==> src/rtl/mem_arb_pkg.sv <==
// Shared definitions for the instruction/data memory arbiter.
package mem_arb_pkg;

  typedef enum logic [1:0] {
    IDLE  = 2'd0,
    GNT_I = 2'd1,
    GNT_D = 2'd2
  } arb_state_e;

  localparam int unsigned STARVE_MAX_DEFAULT = 4;

endpackage

==> src/rtl/mem_arbiter.sv <==
// Arbitrates a single-port memory between instruction fetch and the data stage.
module mem_arbiter
  import mem_arb_pkg::*;
#(
  parameter int unsigned ADDR_W     = 32,
  parameter int unsigned DATA_W     = 32,
  parameter int unsigned STARVE_MAX = STARVE_MAX_DEFAULT
) (
  input  logic              clk,
  input  logic              rst,
  input  logic              if_req,
  input  logic [ADDR_W-1:0] if_addr,
  output logic [DATA_W-1:0] if_rdata,
  output logic              if_ack,
  input  logic              dm_req,
  input  logic              dm_we,
  input  logic [ADDR_W-1:0] dm_addr,
  input  logic [DATA_W-1:0] dm_wdata,
  output logic [DATA_W-1:0] dm_rdata,
  output logic              dm_ack,
  output logic              mem_en,
  output logic              mem_we,
  output logic [ADDR_W-1:0] mem_addr,
  output logic [DATA_W-1:0] mem_wdata,
  input  logic [DATA_W-1:0] mem_rdata,
  input  logic              mem_rdy,
  output logic              stall_if,
  output logic              stall_mem
);

  localparam int unsigned CNT_W = (STARVE_MAX < 1) ? 1 : $clog2(STARVE_MAX + 1);

  arb_state_e        state_q, state_d;
  logic [CNT_W-1:0]  starve_q, starve_d;
  logic [ADDR_W-1:0] addr_q, addr_d;
  logic              we_q, we_d;
  logic [DATA_W-1:0] wdata_q, wdata_d;
  logic [DATA_W-1:0] if_rdata_q, if_rdata_d;
  logic [DATA_W-1:0] dm_rdata_q, dm_rdata_d;
  logic              if_ack_q, if_ack_d;
  logic              dm_ack_q, dm_ack_d;
  logic              if_eff, dm_eff;

  // State and output registers; reset abandons any access in flight.
  always_ff @(posedge clk or negedge rst) begin
    if (!rst) begin
      state_q    <= IDLE;
      starve_q   <= '0;
      addr_q     <= '0;
      we_q       <= 1'b0;
      wdata_q    <= '0;
      if_rdata_q <= '0;
      dm_rdata_q <= '0;
      if_ack_q   <= 1'b0;
      dm_ack_q   <= 1'b0;
    end else begin
      state_q    <= state_d;
      starve_q   <= starve_d;
      addr_q     <= addr_d;
      we_q       <= we_d;
      wdata_q    <= wdata_d;
      if_rdata_q <= if_rdata_d;
      dm_rdata_q <= dm_rdata_d;
      if_ack_q   <= if_ack_d;
      dm_ack_q   <= dm_ack_d;
    end
  end

  // Arbitration, starvation guard and transfer completion.
  always_comb begin
    state_d    = state_q;
    starve_d   = starve_q;
    addr_d     = addr_q;
    we_d       = we_q;
    wdata_d    = wdata_q;
    if_rdata_d = if_rdata_q;
    dm_rdata_d = dm_rdata_q;
    if_ack_d   = 1'b0;
    dm_ack_d   = 1'b0;
    // A requester being acked this cycle still shows its old request; mask it.
    if_eff     = if_req & ~if_ack_q;
    dm_eff     = dm_req & ~dm_ack_q;
    case (state_q)
      IDLE: begin
        if (if_eff && (!dm_eff || starve_q == CNT_W'(STARVE_MAX))) begin
          state_d  = GNT_I;
          addr_d   = if_addr;
          we_d     = 1'b0;
          wdata_d  = '0;
          starve_d = '0;
        end else if (dm_eff) begin
          state_d = GNT_D;
          addr_d  = dm_addr;
          we_d    = dm_we;
          wdata_d = dm_wdata;
          if (if_eff) begin
            starve_d = starve_q + CNT_W'(1);
          end
        end
      end
      GNT_I: begin
        if (mem_rdy) begin
          if_rdata_d = mem_rdata;
          if_ack_d   = 1'b1;
          state_d    = IDLE;
        end
      end
      GNT_D: begin
        if (mem_rdy) begin
          if (!we_q) begin
            dm_rdata_d = mem_rdata;
          end
          dm_ack_d = 1'b1;
          we_d     = 1'b0;
          state_d  = IDLE;
        end
      end
      default: state_d = IDLE;
    endcase
  end

  assign mem_en    = (state_q != IDLE);
  assign mem_we    = we_q;
  assign mem_addr  = addr_q;
  assign mem_wdata = wdata_q;
  assign if_rdata  = if_rdata_q;
  assign dm_rdata  = dm_rdata_q;
  assign if_ack    = if_ack_q;
  assign dm_ack    = dm_ack_q;
  assign stall_if  = if_req & ~if_ack_q;
  assign stall_mem = dm_req & ~dm_ack_q;

endmodule

==> config.mk <==
export PLATFORM = ihp-sg13g2
export DESIGN_NAME = mem_arbiter
export DESIGN_NICKNAME = d
export VERILOG_FILES = /design/src/rtl/mem_arb_pkg.sv /design/src/rtl/mem_arbiter.sv
export SDC_FILE = /design/constraint.sdc
export NUM_CORES = 1
export LEC_CHECK = 0
export BUFFER_PORTS_ARGS = -buffer_cell sg13g2_buf_2
export CAP_MARGIN = 0
export CORE_ASPECT_RATIO = 1.1
export CORE_MARGIN = 24
export CORE_UTILIZATION = 45
export DETAILED_ROUTE_END_ITERATION = 8
export GPL_ROUTABILITY_DRIVEN = 0
export HOLD_SLACK_MARGIN = 0.05
export PLACE_DENSITY_LB_ADDON = 0.12
export SYNTH_ARGS = -nofsm -noshare
export SYNTH_HDL_FRONTEND = slang
export SYNTH_SLANG_ARGS = --single-unit
==> constraint.sdc <==
create_clock -name clk -period 2.7 [get_ports clk]
set_clock_uncertainty 0.1 [all_clocks]
set_input_delay 0.135 -clock clk [delete_from_list [all_inputs] [get_ports clk]]
set_output_delay 0.135 -clock clk [all_outputs]
set_load 0.02 [all_outputs]
* Yosys cells after proc, flatten, opt, wreduce, memory -nomap -nowiden
Index checks and enable logic that the tools add are counted.
Word-level totals: register bits after elaboration 136, bits of input ports 134
Cells by class: add/sub/neg operators 1, eq/ne operators 6, muxes and demuxes 18, bitwise gates (word level) 5, reduce and logical (&&, ||, !) cells 15
Operators by type and width (number):
- $mux W32 | 4
- $mux W3 | 3
- $reduce_and A3 Y1 | 3
- $reduce_bool A2 Y1 | 4
- $mux W1 | 6
- $mux W2 | 3
- $reduce_and A2 Y1 | 3
- $pmux W2 S2 | 1
- $add A3 B1 Y3 const B | 1
- $eq A3 B3 Y1 const B | 1
- $ne A3 B3 Y1 const B | 1
- $not A1 Y1 | 3
- $and A1 B1 Y1 | 2
- $eq A2 B1 Y1 const B | 1
- $eq A2 B2 Y1 const B | 1
- $logic_not A2 Y1 | 1
- $ne A2 B1 Y1 const B | 1
- $ne A2 B2 Y1 const B | 1
- $pmux W1 S2 | 1
- $reduce_or A2 Y1 | 1
- $logic_and A1 B1 Y1 | 1
- $logic_not A1 Y1 | 1
- $logic_or A1 B1 Y1 | 1

* Longest topological paths before layout
Gate-level depths: netlist (run 1).
word-level depth 7, depth in mapped cells 8, mapped depth without buffers 5

* Worst setup path after synthesis (run 1)
Ideal clock, no wire load.
kind register to register, start reg if_ack_q (netlist: if_ack), end reg addr_q[10] (netlist: mem_addr[10]), library setup time 0.126 ns, arrival time 0.889 ns, data required time 2.474 ns, setup slack 1.585 ns, stages on the path, launching flop included 9, path buffers 4, clock period less this slack 1.115 ns, cells stage by stage dfrbpq_1 -> nand2b_1 -> buf_8 -> inv_1 -> o21ai_1 -> buf_4 -> buf_8 -> buf_8 -> a22oi_1
Between the ends: longest elaborated chain between the ends 5
Ends and longest elaborated chain:
- start, declared | RTL line mem_arbiter.sv:40 | logic if_ack_q, if_ack_d;
- start signal, assigned | RTL line mem_arbiter.sv:64 | if_ack_q <= if_ack_d;
- $not A1 Y1 (*) | RTL line mem_arbiter.sv:81 | if_eff = if_req & ~if_ack_q;
- $and A1 B1 Y1 (*) | RTL line mem_arbiter.sv:81
- $logic_and A1 B1 Y1 (*) | RTL line mem_arbiter.sv:85 | if (if_eff && (!dm_eff || starve_q == CNT_W'(STARVE_MAX))) begin
- $reduce_bool A2 Y1 (no source line)
- $reduce_and A2 Y1 (no source line)
- end signal, assigned | RTL line mem_arbiter.sv:59 | addr_q <= addr_d;
- end, declared | RTL line mem_arbiter.sv:35 | logic [ADDR_W-1:0] addr_q, addr_d;
Mark *: on every way between the ends. The rest lies on a longest branch, timed or not. A chain may end at the register's enable or synchronous reset.

* Worst setup path after layout (run 1)
start reg if_ack_q (netlist: if_ack), end reg addr_q[27] (netlist: mem_addr[27])
Same word-level chain as after synthesis.

==> run metrics, run 1 <==
CP dominant cell by count buf_1; DR iter-0 viols ~440; TritonCTS clock tree built; router iterations before antenna repair 4; pins over their fanout limit 1; critical path endpoint category flip-flop; worst-case reg-to-reg path depth 9; dpl cells between 800 and 900; Core Box Area 0.0236 mm^2; TritonCTS Buffers ~50; RSZ-0062 raised after global routing false; post-synth top area cell dfrbpq_1; Slew Limit Fails 0; CP Max Fanout 8; GR Util All Layers between 9 and 10%; critical path's slowest cell dlygate4sd3_1; vias in the first global route roughly 6300; Worst setup endpoint mem_addr[27]$_DFFE_PN0P_; port bufs approximately 270; initial antenna violation count 0; Cell Rows between 40 and 50; gr ovfl total 0; post-synth top area share roughly three fifths; I/O pins 268; # setup viols final 0; post-synthesis sequential area ratio around three fifths; Metal4 Wirelength ~750 um; final net count 1159; CP Launch Type flip-flop; reg-to-reg startpoint if_ack$_DFF_PN0_; # diodes 0; die area between 0.04 and 0.05 mm^2; Worst VDD drop 8980 uV; Metal3 Wirelength around 14 mm; syn_nets slightly below 700; Worst path max stage delay between 0.3 and 0.4 ns; Total Wirelength between 30 and 40 mm; clock insertion delay at the later pin of the skew report 0.36 ns; routed len/inst between 30 and 40 um; CTS Root Cell buf_8; vias post-DR 5746; period utilisation layout ~76%; Post-Route Utilization between 70% and 80%; Initial Util between 40% and 50%; area grow syn2layout 54.7%; FMAX approximately 490 MHz; Die Y ~210 um; main combinational cell family by area after synthesis compound AO/OA/AOI/OAI gates; CP startpoint if_ack$_DFF_PN0_; H-tree depth 5; status finished, violations left; TAP cells 0; pwr dens between 600 and 700 mW/mm^2; CP required 2.84 ns; die width 197 um; Simple-Gate Fraction of Synth Area 9.17%; slew of the pin with the lowest slew margin about 0.38 ns; xor/xnor cell area share of the yosys netlist 0%; Ys Warns 1; clk buf depth 3; Slew Limit Headroom a little under nine tenths; synthesized area per cell between 20 and 25 um^2; fin worst setup slack ~0.65 ns; setup slack, reg-to-reg between 0.6 and 0.7 ns; vias per cell 5.57; compound-gate portion of the synthesized area about an eighth; Metal2 WL about 17 mm; setup TNS after final layout 0 ns; Place WS 1.04 ns; Clock Sinks ~140; cell count after synthesis 541; Top FF cell, synth dfrbpq_1; reg2reg end mem_addr[27]$_DFFE_PN0P_; LEAKAGE around 590 nW; mux share of post-synthesis cell area around a tenth; worst path arrival time 2.19 ns; Synth Cell Area between 0.01 and 0.015 mm^2; Design Power around 10 mW; max-cap violations 0; Unique masters post-synth 24; first-pass GRT wire length 46.2 mm; # DRC 0; non-filler instance count after layout 1031; final hold viol count 0; Clock Pin Slew Worst Setup and Hold Paths 0.03 ns; top cells by area, synth dfrbpq_1 60%, mux2_1 11%, o21ai_1 5.8%; layout cell share with drive strength beyond 1 a little under a third; #FFs+latches synth 136; DRT antenna net count 0; WS Path Type flip-flop to flip-flop; largest net degree at the start of global routing 17; Final HPWL DP 23.3 mm; Final Critical Period 2.05 ns; crit path cell chain nand2b_1, inv_1, o21ai_1, buf_1, buf_1, buf_1, a21oi_1, a22oi_1, dlygate4sd3_1; Hold WC Path Type input port to flip-flop; failing checks max-fanout violations; setup bufs post-CTS 0
## cells in the final DEF, fill, tap and decap left out, drive strengths merged
| cell | synthesis | routed |
|---|---|---|
| buf | 40 | 390 |
| dfrbpq | 136 | 136 |
| dlygate4sd3 | 0 | 132 |
| o21ai | 70 | 70 |
| nand2 | 68 | 68 |
| mux2 | 64 | 64 |
| inv | 38 | 46 |
| a21oi | 38 | 38 |
| and2 | 32 | 32 |
| a22oi | 32 | 32 |
| nand2b | 7 | 7 |
| nand3b | 4 | 4 |
| nor2 | 4 | 4 |
| nand3 | 3 | 3 |
| nor3 | 2 | 2 |
| nor2b | 2 | 2 |
| a21o | 1 | 1 |
## cells by family after synthesis
| kind of cell | Yosys count |
|---|---|
| muxes | 64 |
| buffers and inverters | 78 |
| and+or+nand+nor | 122 |
| DFF | 136 |
| AOI/OAI and AO/OA | 141 |
## registers in the layout, summed over array words and instances (netlist names)
register   cells
dm_ack         1
mem_wdata     32
if_rdata      32
if_ack         1
dm_rdata      32
state_q        2
mem_addr      32
starve_q       3
mem_we         1
## worst min-delay path by stage
| stage | depth (start not counted) | startpoint | end |
|---|---|---|---|
| 2_1_floorplan | 0 | rst | dm_ack$_DFF_PN0_ |
| 3_3_place_gp | 2 | mem_wdata[29]$_DFFE_PN0P_ | mem_wdata[29]$_DFFE_PN0P_ |
| 3_5_place_dp | 2 | mem_wdata[4]$_DFFE_PN0P_ | mem_wdata[4]$_DFFE_PN0P_ |
| 4_1_cts | 4 | if_req | mem_we$_DFFE_PN0P_ |
| 5_1_grt | 4 | if_req | mem_we$_DFFE_PN0P_ |
| 6_report | 4 | if_req | mem_we$_DFFE_PN0P_ |
## critical path, delay by kind of cell, from the launching register on
family                 cells  cell delay, ns
AO/OA/AOI/OAI              3            0.46
AND/OR/NAND/NOR            1            0.14
buffers and inverters      5            1.04
flip-flops                 1            0.18
## through the flow
| step | hold WS, ns | cell area (um^2) |
|---|---|---|
| floorplan | 0.132 | 11000 |
| global placement | 0.172 | 13400 |
| detailed placement | 0.176 | 13400 |
| CTS | 0.0728 | 17100 |
| global route | 0.0911 | 17100 |
| finish | 0.0687 | 17100 |
## Yosys cell counts, types with 2 or more instances
master	n
buf_1	4
nand3_1	3
buf_2	14
and2_1	32
inv_1	37
a21oi_1	36
a22oi_1	32
nand2_1	68
nor3_1	2
nand2b_1	6
dfrbpq_1	136
buf_8	17
mux2_1	64
a21oi_2	2
nand3b_1	4
nor2_2	3
o21ai_1	70
buf_4	5
## area by class of cell
| type | count | area, um^2 |
|---|---|---|
| repair buffers | 473 | 5110 |
| inverters | 38 | 209 |
| multi-input cells | 327 | 3520 |
| flip-flops and latches | 136 | 6660 |
| clock inverters | 8 | 43.5 |
| clock buffers | 49 | 1500 |
| fillers | 987 | 6570 |
## per-layer routing
metal   global-route usage (%)  part of all wire (%)  vias up
Metal1                       -                     -     2922
Metal2                    24.6                    54     2720
Metal3                    15.1                    44      104
Metal4                   0.582                   2.4        0
Metal5                       0                     0        -
## timing repair
item / CTS / global route
hold endpoints to repair: 136 / 0
hold buffers: 132 / 0
gates resized for setup: 0 / 0
## report_power, final
group | internal (mW) | switching, mW | total, mW
registers | 4.06 | 0.365 | 4.43
clock network | 1.76 | 0.730 | 2.49
logic | 1.60 | 1.74 | 3.34
total | 7.43 | 2.83 | 10.3
Note: power is estimated with default switching activity, not from simulation.
==> inputs of run 2 (changes only) <==
- clock period: 2.7 -> 1.8 ns (I/O delays scaled with it)
==> run metrics, run 2 (synthesis results as in run 1) <==
TAP cells 0; router iterations before antenna repair 4; commonest cells after routing, fill and taps aside 277 x buf_2, 136 x dfrbpq_1, 135 x dlygate4sd3_1; routed len/inst 30.2 um; CP required approximately 1.9 ns; clock insertion delay at the later pin of the skew report between 0.3 and 0.4 ns; die width between 150 and 200 um; critical path endpoint category flip-flop; Storage cell area between 0.006 and 0.007 mm^2; WS Path Type flip-flop to flip-flop; dpl cells 850; Hold WC Path Type input port to flip-flop; # setup viols final 0; Total Wirelength 31.5 mm; Final Critical Period between 1.5 and 2 ns; vias in the first global route just over 6000; CP Max Fanout 7; CP Launch Type flip-flop; gr ovfl total 0; area grow syn2layout 56.2%; worst path arrival time 1.86 ns; Worst VDD drop 11900 uV; TritonCTS clock tree built; Clock Sinks between 100 and 150; pwr dens approximately 900 mW/mm^2; failing checks max-fanout violations; DR iter-0 viols 367; RSZ-0062 raised after global routing false; initial antenna violation count 0; Slew Limit Headroom a little over four fifths; Final HPWL DP roughly 23 mm; port bufs 267; CTS Root Cell buf_8; reg-to-reg startpoint if_ack$_DFF_PN0_; Seq pwr share between 40 and 50%; final hold slack about 0.036 ns; setup slack, reg-to-reg between 0.07 and 0.08 ns; Clock power frac 24.2%; largest net degree at the start of global routing 17; Sw Share about 27%; DRT antenna net count 0; clk buf depth 3; Cell Rows 42; TritonCTS Buffers 49; Post-Route Utilization ~73%; hold-critical path depth 5; vias post-DR 5883; die area 0.0418 mm^2; vias per cell roughly 5.6; GR Util All Layers between 9 and 10%; hold_sp if_req; # fillers around 970; area of the multi-input gates about 0.0035 mm^2; Net Sw Power between 4 and 5 mW; internal power about 11 mW; slew of the pin with the lowest slew margin 0.400 ns; worst-case reg-to-reg path depth 7; H-tree depth 5; period utilisation layout around 96%; setup TNS after final layout 0 ns; LEAKAGE approximately 580 nW; first-pass GRT wire length roughly 46 mm; non-filler instance count after layout around 1000; final hold viol count 0; Slew Limit Fails 0; status finished, violations left; I/O pins roughly 270; final net count between 1000 and 1500; max-cap violations 0; Hold Path End state_q[0]$_DFFE_PN0P_; layout cell share with drive strength beyond 1 32.0%; Die Y roughly 210 um; reg2reg end mem_addr[28]$_DFFE_PN0P_; Clock Pin Slew Worst Setup and Hold Paths ~0.020 ns; FMAX around 580 MHz; Comb power frac ~33%; most common cell after layout, fill and taps aside buf_2; # diodes 0; Core Box Area roughly 0.024 mm^2; Initial Util between 40 and 50%; # DRC 0; pins over their fanout limit 1
-- run 2: timing repair --
item	in CTS	in global routing
hold buffers	134	1
resized for setup	0	5
setup buffers	0	4
endpoints found under the hold margin	144	1
endpoints found under the setup margin	0	23
-- run 2: worst max path at each step --
stage                            startpoint                   endpoint  slack [ns]  cells past startpoint
floorplan                  if_ack$_DFF_PN0_   mem_addr[10]$_DFFE_PN0P_        0.68                      8
CTS                 starve_q[1]$_DFFE_PN0P_   mem_addr[19]$_DFFE_PN0P_        0.03                      6
global placement     state_q[0]$_DFFE_PN0P_  mem_wdata[12]$_DFFE_PN0P_        0.42                      7
global route               if_ack$_DFF_PN0_    mem_addr[3]$_DFFE_PN0P_        0.03                      9
detailed placement  starve_q[1]$_DFFE_PN0P_   mem_addr[19]$_DFFE_PN0P_        0.38                      5
finish                     if_ack$_DFF_PN0_   mem_addr[28]$_DFFE_PN0P_        0.08                      7
-- run 2: final cells by class --
cell class,instances,area share (%)
flip-flops and latches,136,38.7
repair buffers,488,30.6
multi-input cells,327,20.5
clock buffers,49,8.74
inverters,38,1.21
clock inverters,8,0.253
-- run 2: critical path, stage by stage, from the launching register on --
cell	delay [ns]
dfrbpq_1	0.18
nand2b_1	0.09
buf_1	0.19
buf_1	0.17
o21ai_1	0.08
dlygate4sd3_1	0.38
a22oi_1	0.07
dlygate4sd3_1	0.37
-- run 2: stage by stage --
step | worst slack [ns] | total power, mW | cell area [um^2]
after floorplan | 0.685 | 9.28 | 11000
after global placement | 0.420 | 10.8 | 13400
after global routing | 0.0271 | 16.2 | 17200
after CTS | 0.0342 | 15.4 | 17200
final | 0.0763 | 15.5 | 17200
after detailed placement | 0.378 | 10.9 | 13400
-- run 2: per-layer routing --
metal / share of wire (%) / vias up / wire length, um / GRT usage (%)
Metal1: - / 2958 / - / -
Metal2: 53 / 2768 / 16600 / 24.9
Metal3: 44 / 157 / 13800 / 15.1
Metal4: 3.8 / 0 / 1190 / 0.561
Metal5: 0 / - / 0 / 0
-- run 2: power groups by stage --
stage / Clock (mW) / Combinational [mW] / Sequential [mW]
final: 3.73 / 5.09 / 6.62
after global routing: 3.94 / 5.49 / 6.73
after detailed placement: 0 / 4.31 / 6.63
after global placement: 0 / 4.23 / 6.62
after CTS: 3.77 / 5.03 / 6.62
after floorplan: 0 / 1.98 / 7.30
==> inputs of run 3 (changes only) <==
- ABC_AREA: unset -> 1
- TNS_END_PERCENT: unset -> 5
==> run metrics, run 3 <==
status finished, violations left; failing checks max-fanout violations; Buf/Inv on CP 2; Hold WC Path Type input port to flip-flop; RSZ-0062 raised after global routing true; internal power 10.5 mW; gr ovfl total 0; GR Util All Layers 10.3%; CP dominant cell by count nand2_1; Worst path max stage delay 0.42 ns; post-synthesis sequential area ratio between 60% and 70%; final hold viol count 0; post-synth top area share roughly three fifths; Net Sw Power approximately 4 mW; Top FF cell, synth dfrbpq_1; syn_nets ~830; commonest cells after routing, fill and taps aside 273 x buf_2, 168 x nand2_1, 142 x inv_1; Slew Limit Fails 0; CP required 1.94 ns; # setup viols final 0; Ys Warns 1; reg-to-reg startpoint starve_q[0]$_DFFE_PN0P_; pwr dens roughly 840 mW/mm^2; port bufs ~270; main combinational cell family by area after synthesis simple AND/OR/NAND/NOR gates; xor/xnor cell area share of the yosys netlist 0.131%; Initial Util 46.8%; TAP cells 0; pins over their fanout limit 1; max-cap violations 0; most common cell after layout, fill and taps aside buf_2; most common cell in the synthesized netlist nand2_1; Worst setup endpoint mem_addr[20]$_DFFE_PN0P_; Simple-Gate Fraction of Synth Area around a fifth; mux share of post-synthesis cell area 0%; vias post-DR around 6300; critical path endpoint category flip-flop; Synth Cell Area between 0.01 and 0.015 mm^2; FMAX 586 MHz; crit path cell chain nor2_2, nand2_1, nand2_1, nand2_1, buf_1, nand2_1, nand3_1, dlygate4sd3_1, nand2_1; Slew Limit Headroom a little under nine tenths; top cells by area, synth dfrbpq_1 60%, nand2_1 11%, inv_1 6.6%; I/O pins approximately 270; Seq pwr share 44.6%; area of the multi-input gates 0.00313 mm^2; CTS Root Cell buf_8; CP Depth 9; clk buf depth 3; Clock power frac around a quarter; Clock Sinks ~140; Worst VDD drop between 20000 and 25000 uV; vias in the first global route about 6600; worst-case reg-to-reg path depth 9; # diodes 0; critical path's slowest cell dlygate4sd3_1; H-tree depth 5; vias per cell between 5 and 6; worst path arrival time between 1.5 and 2 ns; Unique masters post-synth 20; # fillers slightly below 1000; router iterations before antenna repair 4; non-filler instance count after layout 1200; compound-gate portion of the synthesized area under 10%; synthesized area per cell 15.9 um^2; die width 198 um; post-synth top area cell dfrbpq_1; top cell family by delay on the critical path simple AND/OR/NAND/NOR gates; DRT antenna net count 0; Total Wirelength roughly 32 mm; clock insertion delay at the later pin of the skew report about 0.36 ns; layout cell share with drive strength beyond 1 between 20% and 30%; reg2reg end mem_addr[20]$_DFFE_PN0P_; fin worst setup slack between 0.09 and 0.1 ns; period utilisation layout 94.8%; TritonCTS clock tree built; Storage cell area 0.00666 mm^2; WS Path Type flip-flop to flip-flop; first-pass GRT wire length roughly 48 mm; Die Y around 210 um; largest net degree at the start of global routing 17; Clock Pin Slew Worst Setup and Hold Paths 0.02 ns; CP Launch Type flip-flop; die area 0.0420 mm^2; Final Critical Period around 1.7 ns; dpl cells ~1000; Final HPWL DP 23.6 mm; initial antenna violation count 0; final net count 1328; #FFs+latches synth approximately 140; Comb power frac approximately 30%; area grow syn2layout 57.0%; Core Box Area about 0.024 mm^2; Cell Rows 42; Place WS around 0.45 ns; top cells by count, synth 168 x nand2_1, 136 x dfrbpq_1, 134 x inv_1; Sw Share between 20% and 30%; routed len/inst 26.9 um; cell count after synthesis 695; DR iter-0 viols just over 300; slew of the pin with the lowest slew margin approximately 0.37 ns; # DRC 0; LEAKAGE roughly 570 nW; CP startpoint starve_q[0]$_DFFE_PN0P_; CP Max Fanout 8; setup slack, reg-to-reg between 0.09 and 0.1 ns; TritonCTS Buffers 49
==> run 3: cell count changes after synthesis, sizes merged, moves of 2 or more <==
cell | before | now
nand3b | 4 | 1
inv | 38 | 135
a21oi | 38 | 32
nand2b | 7 | 1
nor2 | 4 | 39
a22oi | 32 | 0
mux2 | 64 | 0
nand3 | 3 | 65
o21ai | 70 | 68
and2 | 32 | 0
nand2 | 68 | 171
==> run 3: per-layer routing <==
layer | part of all wire, % | global-route usage (%) | routed length, um
Metal4 | 3.2 | 0.443 | 1030
Metal3 | 43 | 15.5 | 14000
Metal5 | 0 | 0 | 0
Metal2 | 54 | 26.3 | 17300
==> run 3: worst min-delay path by stage <==
stage	from	end	slack, ns	cells past startpoint
6_report	mem_rdy	state_q[0]$_DFFE_PN0P_	0.17	3
3_3_place_gp	mem_rdy	state_q[0]$_DFFE_PN0P_	0.16	2
5_1_grt	dm_wdata[2]	mem_wdata[2]$_DFFE_PN0P_	0.15	4
4_1_cts	dm_wdata[11]	mem_wdata[11]$_DFFE_PN0P_	0.16	4
3_5_place_dp	mem_rdy	state_q[0]$_DFFE_PN0P_	0.16	2
2_1_floorplan	mem_rdy	state_q[0]$_DFFE_PN0P_	0.07	1
==> run 3: logic make-up after synthesis <==
logic type             count (synthesis)
XOR/XNOR                               1
flip-flops                           136
buffers and inverters                176
AO/OA/AOI/OAI                        101
AND/OR/NAND/NOR                      281
==> run 3: tightest hold or removal path, stage by stage <==
cell,delay [ns]
dlygate4sd3_1,0.36
buf_2,0.09
o21ai_1,0.06
==> run 3: stage by stage <==
step	TNS, ns	area, um^2	util (%)	hold slack [ns]	power (mW)
after global placement	0	13600	57.5	0.156	10.3
final	0	17400	73.4	0.169	14.7
after global routing	-0.0153	17400	73.4	0.154	15.4
after CTS	0	17400	73.3	0.161	14.7
after detailed placement	0	13600	57.5	0.163	10.4
after floorplan	0	11100	-	0.0714	8.75
==> run 3: final cells by class <==
type                            instances  share of cell area [%]
Clock buffer                           49                    8.65
Clock inverter                          8                   0.250
Inverter                              135                    4.23
Multi-Input combinational cell        383                    18.0
Sequential cell                       136                    38.3
Timing Repair Buffer                  489                    30.6
==> run 3: power by group through the flow <==
stage / Clock, mW / Sequential, mW / Combinational (mW)
finish: 3.75 / 6.54 / 4.37
global route: 3.93 / 6.65 / 4.80
CTS: 3.77 / 6.54 / 4.36
detailed placement: 0 / 6.56 / 3.89
global placement: 0 / 6.53 / 3.80
floorplan: 0 / 7.20 / 1.55
==> run 3: what timing repair did <==
action,CTS,global route
setup buffers,0,0
hold buffers,135,0
endpoints found under the hold margin,142,0
endpoints found under the setup margin,0,17
resized for setup,0,5
